## config.mk

```make
export PLATFORM = ihp-sg13g2
export DESIGN_NAME = sha256_block_loader_flat
export DESIGN_NICKNAME = d
export VERILOG_FILES = /design/src/rtl/sha256_block_loader_if.sv /design/src/rtl/sha256_block_loader.sv /design/src/flat_wrapper.sv
export SDC_FILE = /design/constraint.sdc
export NUM_CORES = 2
export LEC_CHECK = 0
export BUFFER_PORTS_ARGS = -buffer_cell sg13g2_buf_2
export CAP_MARGIN = 20
export CORE_UTILIZATION = 40
export CTS_CLUSTER_DIAMETER = 80
export CTS_CLUSTER_SIZE = 4
export DETAILED_ROUTE_END_ITERATION = 8
export GPL_TIMING_DRIVEN = 0
export PLACE_DENSITY_LB_ADDON = 0.1
export SYNTH_ARGS = -nofsm -noshare
export SYNTH_HDL_FRONTEND = slang
export SYNTH_SLANG_ARGS = --single-unit
export TNS_END_PERCENT = 1
```

## constraint.sdc

```tcl
create_clock -name clk -period 3 [get_ports clk]
set_input_delay 0.15 -clock clk [delete_from_list [all_inputs] [get_ports clk]]
set_output_delay 0.15 -clock clk [all_outputs]
set_load 0.01 [all_outputs]
```

## src/rtl/sha256_block_loader_if.sv

```systemverilog
// Host bus, block stream and digest return bundle for sha256_block_loader.
// slave: the loader's view. master: the host/core/test side driving it.
interface sha256_block_loader_if #(
    parameter int ADDR_W = 6
);
    // host memory-mapped access
    logic              chipselect;
    logic              write;
    logic              read;
    logic [ADDR_W-1:0] address;
    logic [31:0]       writedata;
    logic [31:0]       readdata;
    // block stream to the compression core
    logic              blk_valid;
    logic              blk_ready;
    logic [511:0]      blk_data;
    logic              blk_first;
    logic              blk_last;
    // digest return from the core
    logic              digest_valid;
    logic [255:0]      digest_in;
    // completion interrupt
    logic              irq;

    modport slave (
        input  chipselect, write, read, address, writedata,
        input  blk_ready, digest_valid, digest_in,
        output readdata, blk_valid, blk_data, blk_first, blk_last, irq
    );

    modport master (
        output chipselect, write, read, address, writedata,
        output blk_ready, digest_valid, digest_in,
        input  readdata, blk_valid, blk_data, blk_first, blk_last, irq
    );
endinterface

```

## src/rtl/sha256_block_loader.sv

```systemverilog
// Memory-mapped message buffer feeding 512-bit blocks to a SHA-256 core.
// Ports: clk, reset (sync, active-high), bus (slave: host regs, blocks, digest).
module sha256_block_loader #(
    parameter int MAX_BLOCKS = 2,
    parameter int ADDR_W     = 6
) (
    input  logic                  clk,
    input  logic                  reset,
    sha256_block_loader_if.slave  bus
);
    localparam int B  = 16 * MAX_BLOCKS;
    localparam int IW = $clog2(B);

    localparam logic [ADDR_W-1:0] A_CTRL = ADDR_W'(B);
    localparam logic [ADDR_W-1:0] A_STAT = ADDR_W'(B + 1);
    localparam logic [ADDR_W-1:0] A_DIG0 = ADDR_W'(B + 2);
    localparam logic [ADDR_W-1:0] A_DIG7 = ADDR_W'(B + 9);

    typedef enum logic [1:0] {
        S_IDLE,
        S_SEND,
        S_WAIT
    } state_t;

    state_t state_q, state_d;

    // message buffer: deliberately not reset
    logic [31:0] mem [B];

    logic [7:0]   idx_q;
    logic [7:0]   nblk_q;
    logic         done_q;
    logic         error_q;
    logic [255:0] digest_q;
    logic [31:0]  rdata_q;
    logic [31:0]  rdata_d;

    logic host_wr, host_rd;
    logic sel_msg, sel_ctrl, sel_stat, sel_dig;
    logic busy;
    logic start_req, nblk_ok, start_ok;
    logic xfer, is_last, capture;
    logic [ADDR_W-1:0] doff;
    logic [2:0]        dsel;
    logic [IW-1:0]     base;

    assign host_wr  = bus.chipselect && bus.write;
    assign host_rd  = bus.chipselect && bus.read;
    assign sel_msg  = bus.address < A_CTRL;
    assign sel_ctrl = bus.address == A_CTRL;
    assign sel_stat = bus.address == A_STAT;
    assign sel_dig  = (bus.address >= A_DIG0) && (bus.address <= A_DIG7);
    assign doff     = bus.address - A_DIG0;
    assign dsel     = doff[2:0];

    // busy is exactly "a job is in flight"
    assign busy = state_q != S_IDLE;

    assign start_req = host_wr && sel_ctrl && bus.writedata[31];
    assign nblk_ok   = (bus.writedata[7:0] != 8'd0) &&
                       (bus.writedata[7:0] <= 8'(MAX_BLOCKS));
    assign start_ok  = (state_q == S_IDLE) && start_req && nblk_ok;

    assign xfer    = (state_q == S_SEND) && bus.blk_ready;
    assign is_last = idx_q == (nblk_q - 8'd1);
    assign capture = (state_q == S_WAIT) && bus.digest_valid;

    assign base = IW'({idx_q, 4'b0000});

    // next state and stream outputs
    always_comb begin
        state_d       = state_q;
        bus.blk_valid = 1'b0;
        bus.blk_first = 1'b0;
        bus.blk_last  = 1'b0;
        bus.blk_data  = '0;
        unique case (state_q)
            S_IDLE: begin
                if (start_ok)
                    state_d = S_SEND;
            end
            S_SEND: begin
                bus.blk_valid = 1'b1;
                bus.blk_first = idx_q == 8'd0;
                bus.blk_last  = is_last;
                for (int k = 0; k < 16; k++)
                    bus.blk_data[511-32*k -: 32] = mem[base | IW'(k)];
                if (xfer && is_last)
                    state_d = S_WAIT;
            end
            S_WAIT: begin
                if (capture)
                    state_d = S_IDLE;
            end
            default: state_d = S_IDLE;
        endcase
    end

    always_ff @(posedge clk) begin
        if (reset)
            state_q <= S_IDLE;
        else
            state_q <= state_d;
    end

    // host writes into the buffer are locked out for the whole job
    always_ff @(posedge clk) begin
        if (!reset && host_wr && sel_msg && !busy)
            mem[IW'(bus.address)] <= bus.writedata;
    end

    // read mux, registered below
    always_comb begin
        rdata_d = '0;
        unique case (1'b1)
            sel_stat: rdata_d = {29'b0, error_q, done_q, busy};
            sel_dig: begin
                for (int i = 0; i < 8; i++)
                    if (dsel == 3'(i))
                        rdata_d = digest_q[255-32*i -: 32];
            end
            default: rdata_d = '0;
        endcase
    end

    always_ff @(posedge clk) begin
        if (reset) begin
            idx_q    <= '0;
            nblk_q   <= '0;
            done_q   <= 1'b0;
            error_q  <= 1'b0;
            digest_q <= '0;
            rdata_q  <= '0;
        end else begin
            if (start_ok) begin
                nblk_q <= bus.writedata[7:0];
                idx_q  <= '0;
            end else if (xfer && !is_last) begin
                idx_q  <= idx_q + 8'd1;
            end

            if ((host_wr && sel_msg && busy) ||
                ((state_q == S_IDLE) && start_req && !nblk_ok))
                error_q <= 1'b1;
            else if (host_wr && sel_stat && bus.writedata[2])
                error_q <= 1'b0;

            // capture beats a same-cycle done clear
            if (capture)
                done_q <= 1'b1;
            else if (start_ok || (host_wr && sel_stat && bus.writedata[1]))
                done_q <= 1'b0;

            if (capture)
                digest_q <= bus.digest_in;

            if (host_rd)
                rdata_q <= rdata_d;
        end
    end

    assign bus.readdata = rdata_q;
    assign bus.irq      = done_q;

endmodule

```

## src/flat_wrapper.sv

```systemverilog
// flat-port wrapper written by rule: the top's interface ports become plain ports
module sha256_block_loader_flat 
#(
    parameter int MAX_BLOCKS = 2,
    parameter int ADDR_W     = 6
)
  (clk, reset, bus_chipselect, bus_write, bus_read, bus_address, bus_writedata, bus_blk_ready, bus_digest_valid, bus_digest_in, bus_readdata, bus_blk_valid, bus_blk_data, bus_blk_first, bus_blk_last, bus_irq);
  sha256_block_loader_if #(.ADDR_W(ADDR_W)) bus_i ();
  input  logic clk;
  input  logic reset;
  input wire logic [$bits(bus_i.chipselect)-1:0] bus_chipselect;
  input wire logic [$bits(bus_i.write)-1:0] bus_write;
  input wire logic [$bits(bus_i.read)-1:0] bus_read;
  input wire logic [$bits(bus_i.address)-1:0] bus_address;
  input wire logic [$bits(bus_i.writedata)-1:0] bus_writedata;
  input wire logic [$bits(bus_i.blk_ready)-1:0] bus_blk_ready;
  input wire logic [$bits(bus_i.digest_valid)-1:0] bus_digest_valid;
  input wire logic [$bits(bus_i.digest_in)-1:0] bus_digest_in;
  output wire logic [$bits(bus_i.readdata)-1:0] bus_readdata;
  output wire logic [$bits(bus_i.blk_valid)-1:0] bus_blk_valid;
  output wire logic [$bits(bus_i.blk_data)-1:0] bus_blk_data;
  output wire logic [$bits(bus_i.blk_first)-1:0] bus_blk_first;
  output wire logic [$bits(bus_i.blk_last)-1:0] bus_blk_last;
  output wire logic [$bits(bus_i.irq)-1:0] bus_irq;
  assign bus_i.chipselect = bus_chipselect;
  assign bus_i.write = bus_write;
  assign bus_i.read = bus_read;
  assign bus_i.address = bus_address;
  assign bus_i.writedata = bus_writedata;
  assign bus_i.blk_ready = bus_blk_ready;
  assign bus_i.digest_valid = bus_digest_valid;
  assign bus_i.digest_in = bus_digest_in;
  assign bus_readdata = bus_i.readdata;
  assign bus_blk_valid = bus_i.blk_valid;
  assign bus_blk_data = bus_i.blk_data;
  assign bus_blk_first = bus_i.blk_first;
  assign bus_blk_last = bus_i.blk_last;
  assign bus_irq = bus_i.irq;
  sha256_block_loader #(.MAX_BLOCKS(MAX_BLOCKS), .ADDR_W(ADDR_W)) u_core (.clk(clk), .reset(reset), .bus(bus_i));
endmodule
```

==> reports/qor.log <==
INFO  run_status     status=finished, violations left
INFO  run_status     failed_checks=fanout limit
INFO  clock_tree     tritoncts=done
INFO  route          vias_per_cell=5.90
INFO  finish         post_route_cells_drive_above_1_share=16.0%
INFO  finish         seq_area=0.0653sqmm
INFO  critical_path  path_class=reg2out
INFO  timing         max_clock_freq=367MHz
INFO  synth          synth.yosys.seq_area_share=56.5%
INFO  timing         fin_setup_tns=0ns
INFO  clock_tree     cts.htree.levels=6
INFO  power          max_rail_drop_vdd=25700uV
INFO  power          leakagePower=9100nW
INFO  die            die-area=0.328sqmm
INFO  synth          synth.distinct_cells=36
INFO  run            max_cap_violations=0
INFO  synth          mappedNetlistArea=0.116sqmm
INFO  timing         final_critical_path_share_of_the_clock_period=90.9%
INFO  die            start_util=40.4%
INFO  global_route   grt_util_metal2=36.0%
INFO  power          power.total=0.0570W
INFO  die            design.core.area=0.286sqmm
INFO  critical_path  critical_path.n_buffers_inverters=6
INFO  timing         clock_skew=0.0120ns
INFO  global_route   use_metal3=25.4%
INFO  die            row_count=141
INFO  worst_hold_path hold_path.class=in2reg
INFO  clock_tree     cts_made_buffers=415
INFO  global_route   groute.layer.metal4.usage=1.08%
INFO  die            tapcell.inserted=0
INFO  die            pin_count=849
INFO  clock_tree     cts_sinks=1333
INFO  timing         max_fanout_violation_count=2
INFO  global_route   global_route.peak_usage_layer=Metal2
INFO  synth          synth_common_cells=dfrbpq_1 (1333), mux2_1 (1073), nand2_1 (1064), a21oi_1 (810), nand2b_1 (521)
INFO  critical_path  critical-path-top-cell-by-count=buf_1
INFO  clock_tree     worstSkewPairLatency=0.45ns
INFO  finish         layout_net_count=9318
INFO  clock_tree     cts.clk_slew.worst_paths=0.02ns
INFO  route          post_drt_wl_per_cell=44.7um
INFO  global_route   vias_in_the_first_global_route=54.4k
INFO  critical_path  slack_of_the_worst_reg_to_reg_path=0.86ns
INFO  die            die_y=572um
INFO  synth          netlist.area_leader.share=56.5%
INFO  route          detailed_route_drc_error_count=0
INFO  global_route   initial_antenna_violation_count=22
INFO  place          gp_congestion=0.590
INFO  timing         setup_violations=0
INFO  synth          yosysWarningCount=1
INFO  clock_tree     clock-root-buffer=buf_16
INFO  route          drt_first_pass_iters=7
INFO  route          drt-total-wl=405000um
INFO  global_route   grt_overflow_total=0
INFO  synth          synth_area_leaders=dfrbpq_1 (57%), mux2_1 (17%), nand2_1 (6.7%)
INFO  critical_path  critPathCaptureType=output pin
INFO  synth          avgSynthCellArea=20.3squm
INFO  critical_path  max_stage_delay=0.38ns
INFO  route          final_antenna_net_count=0
INFO  critical_path  crit_required=2.85ns
INFO  global_route   grt_pass1_wl=536000um
INFO  finish         multiInputGateArea=0.0431sqmm
INFO  finish         areaGrowthSynthToFinish=39.8%
INFO  place          io_buffer_count=807
INFO  timing         worst_slew_pin_slew=0.634ns
INFO  global_route   pin_count_of_the_biggest_net_entering_global_routing=17
INFO  synth          syn_inst=5700
INFO  critical_path  critPathTopFamily=buffers and inverters
INFO  timing         report.final.hold_viol_count=0
INFO  finish         num-fill-cells=14.8k
INFO  power          power_density=353mW/mm^2
INFO  route          drt-initial-drc-count=3976
INFO  critical_path  timing.critical_path.cells=buf_1 > buf_1 > buf_1 > buf_1 > buf_1 > nand2_1 > a21oi_1 > buf_2
INFO  critical_path  kind_of_start_point_of_the_critical_path=flip-flop
INFO  timing         hold-worst-slack=0.177ns
INFO  synth          postSynthRegisterBits=1333
INFO  clock_tree     cts_max_path_buffers=4
INFO  finish         layout.cells.non_filler=9065
INFO  global_route   grt_usage=15.4%
INFO  place          half_perimeter_wire_length_after_placement=325000um
INFO  synth          dominantRegCellSynth=dfrbpq_1
INFO  finish         post-route-util=56.4%
INFO  synth          yosys.area.top_type=dfrbpq_1
INFO  critical_path  slowest_stage=buf_1
INFO  timing         grt_setup_unrepaired=no
INFO  clock_tree     post_cts.repair.setup_buffers=0
INFO  critical_path  critical_path_arrival=2.58ns
INFO  timing         post-route-min-period=2.73ns
INFO  critical_path  critical_path_peak_fanout=8
INFO  die            die_w=572um
INFO  timing         finalMaxSlewViolations=0
INFO  timing         timing.slew.headroom=74.7%
INFO  place          placedCellCount=8306
INFO  synth          library_cell_with_the_highest_instance_count_after_synthesis=dfrbpq_1
INFO  route          routed-via-count=53.5k
sequential cells by signal (all words and copies together), names as in the netlist, named ones only:
name	count
u_core.nblk_q	8
u_core.bus.readdata	32
u_core.digest_q	256
u_core.mem	1024
u_core.bus.irq	1
u_core.state_q	2
u_core.error_q	1
u_core.idx_q	8
tightest hold or removal path: cells and delay by family:
family | cells | cell delay [ns]
AND/OR/NAND/NOR | 2 | 0.16
buffers and inverters | 1 | 0.11
AO/OA/AOI/OAI | 2 | 0.15
path summary, 6_finish.rpt:
path | endpoint | cells past startpoint | start
max reg2reg | u_core.mem[17][21] | 10 | u_core.state_q[0]
min | u_core.bus.readdata[0] | 5 | bus_address[5]
max | bus_blk_data[82] | 8 | flip-flop
min reg2reg | u_core.nblk_q[6] | 1 | u_core.nblk_q[6]
where the power goes:
part | total (W) | internal [W] | switching (W)
registers | 0.0252 | 0.0250 | 0.000217
clock network | 0.0301 | 0.0221 | 0.00803
logic | 0.00172 | 0.000766 | 0.000956
total | 0.0570 | 0.0478 | 0.00921
per-stage QoR:
| step | worst slack, ns | cell area, sq um |
|---|---|---|
| floorplan | 1.57 | 125000 |
| global placement | 0.676 | 133000 |
| detailed placement | 0.176 | 136000 |
| CTS | 0.0224 | 161000 |
| global route | 0.00327 | 161000 |
| finish | 0.272 | 162000 |
repair_timing:
item                                    4_1_cts  5_1_grt
endpoints found under the setup margin       14       21
gates cloned                                  0        0
hold buffers                                293        0
endpoints found under the hold margin       319        0
gates resized for setup                       2        7
cells by family after synthesis:
kind of cell | count (synthesis) | synth area share (%)
buffers and inverters | 610 | 6.21
other | 1 | 0.00628
AND/OR/NAND/NOR | 1732 | 12.0
XOR/XNOR | 7 | 0.0879
AO/OA/AOI/OAI | 914 | 7.35
multiplexers | 1103 | 17.8
flip-flops | 1333 | 56.5
routing by layer:
layer	wire length, um	vias up
Metal1	-	25800
Metal2	199000	25800
Metal3	183000	1828
Metal4	21200	63
Metal5	1430	-
final cells by class:
class,instances,area share [%]
flip-flops and latches,1333,40.4
multi-input cells,3756,26.7
clock buffers,457,12.8
repair buffers,1568,9.60
tie cells,1333,5.99
plain buffers,600,4.42
inverters,10,0.0337
diodes,6,0.0202
clock inverters,2,0.00786
cell usage in the layout (no fill, tap or decap), types with 2 or more instances in the layout:
master / Yosys / layout
dfrbpq_1: 1333 / 1333
tiehi: 1 / 1333
mux2_1: 1073 / 1073
nand2_1: 1064 / 1064
buf_1: 443 / 902
buf_2: 23 / 839
a21oi_1: 810 / 810
nand2b_1: 521 / 521
buf_16: 48 / 505
dlygate4sd3_1: 0 / 293
buf_4: 56 / 56
nor2_1: 53 / 53
a22oi_1: 51 / 51
o21ai_1: 33 / 33
buf_8: 30 / 30
mux4_1: 30 / 30
a221oi_1: 19 / 19
and2_1: 16 / 16
nand3_1: 16 / 16
inv_1: 10 / 11
nor4_1: 10 / 10
or3_1: 9 / 9
nor3_2: 8 / 8
nor2b_1: 7 / 7
antennanp: 0 / 6
nor3_1: 5 / 5
and3_1: 5 / 5
nand4_1: 5 / 5
xor2_1: 4 / 4
nand2_2: 4 / 4
xnor2_1: 3 / 3
or4_1: 2 / 2
nor2_2: 2 / 2
or2_1: 2 / 2
Power figures use the tool's default switching activity.
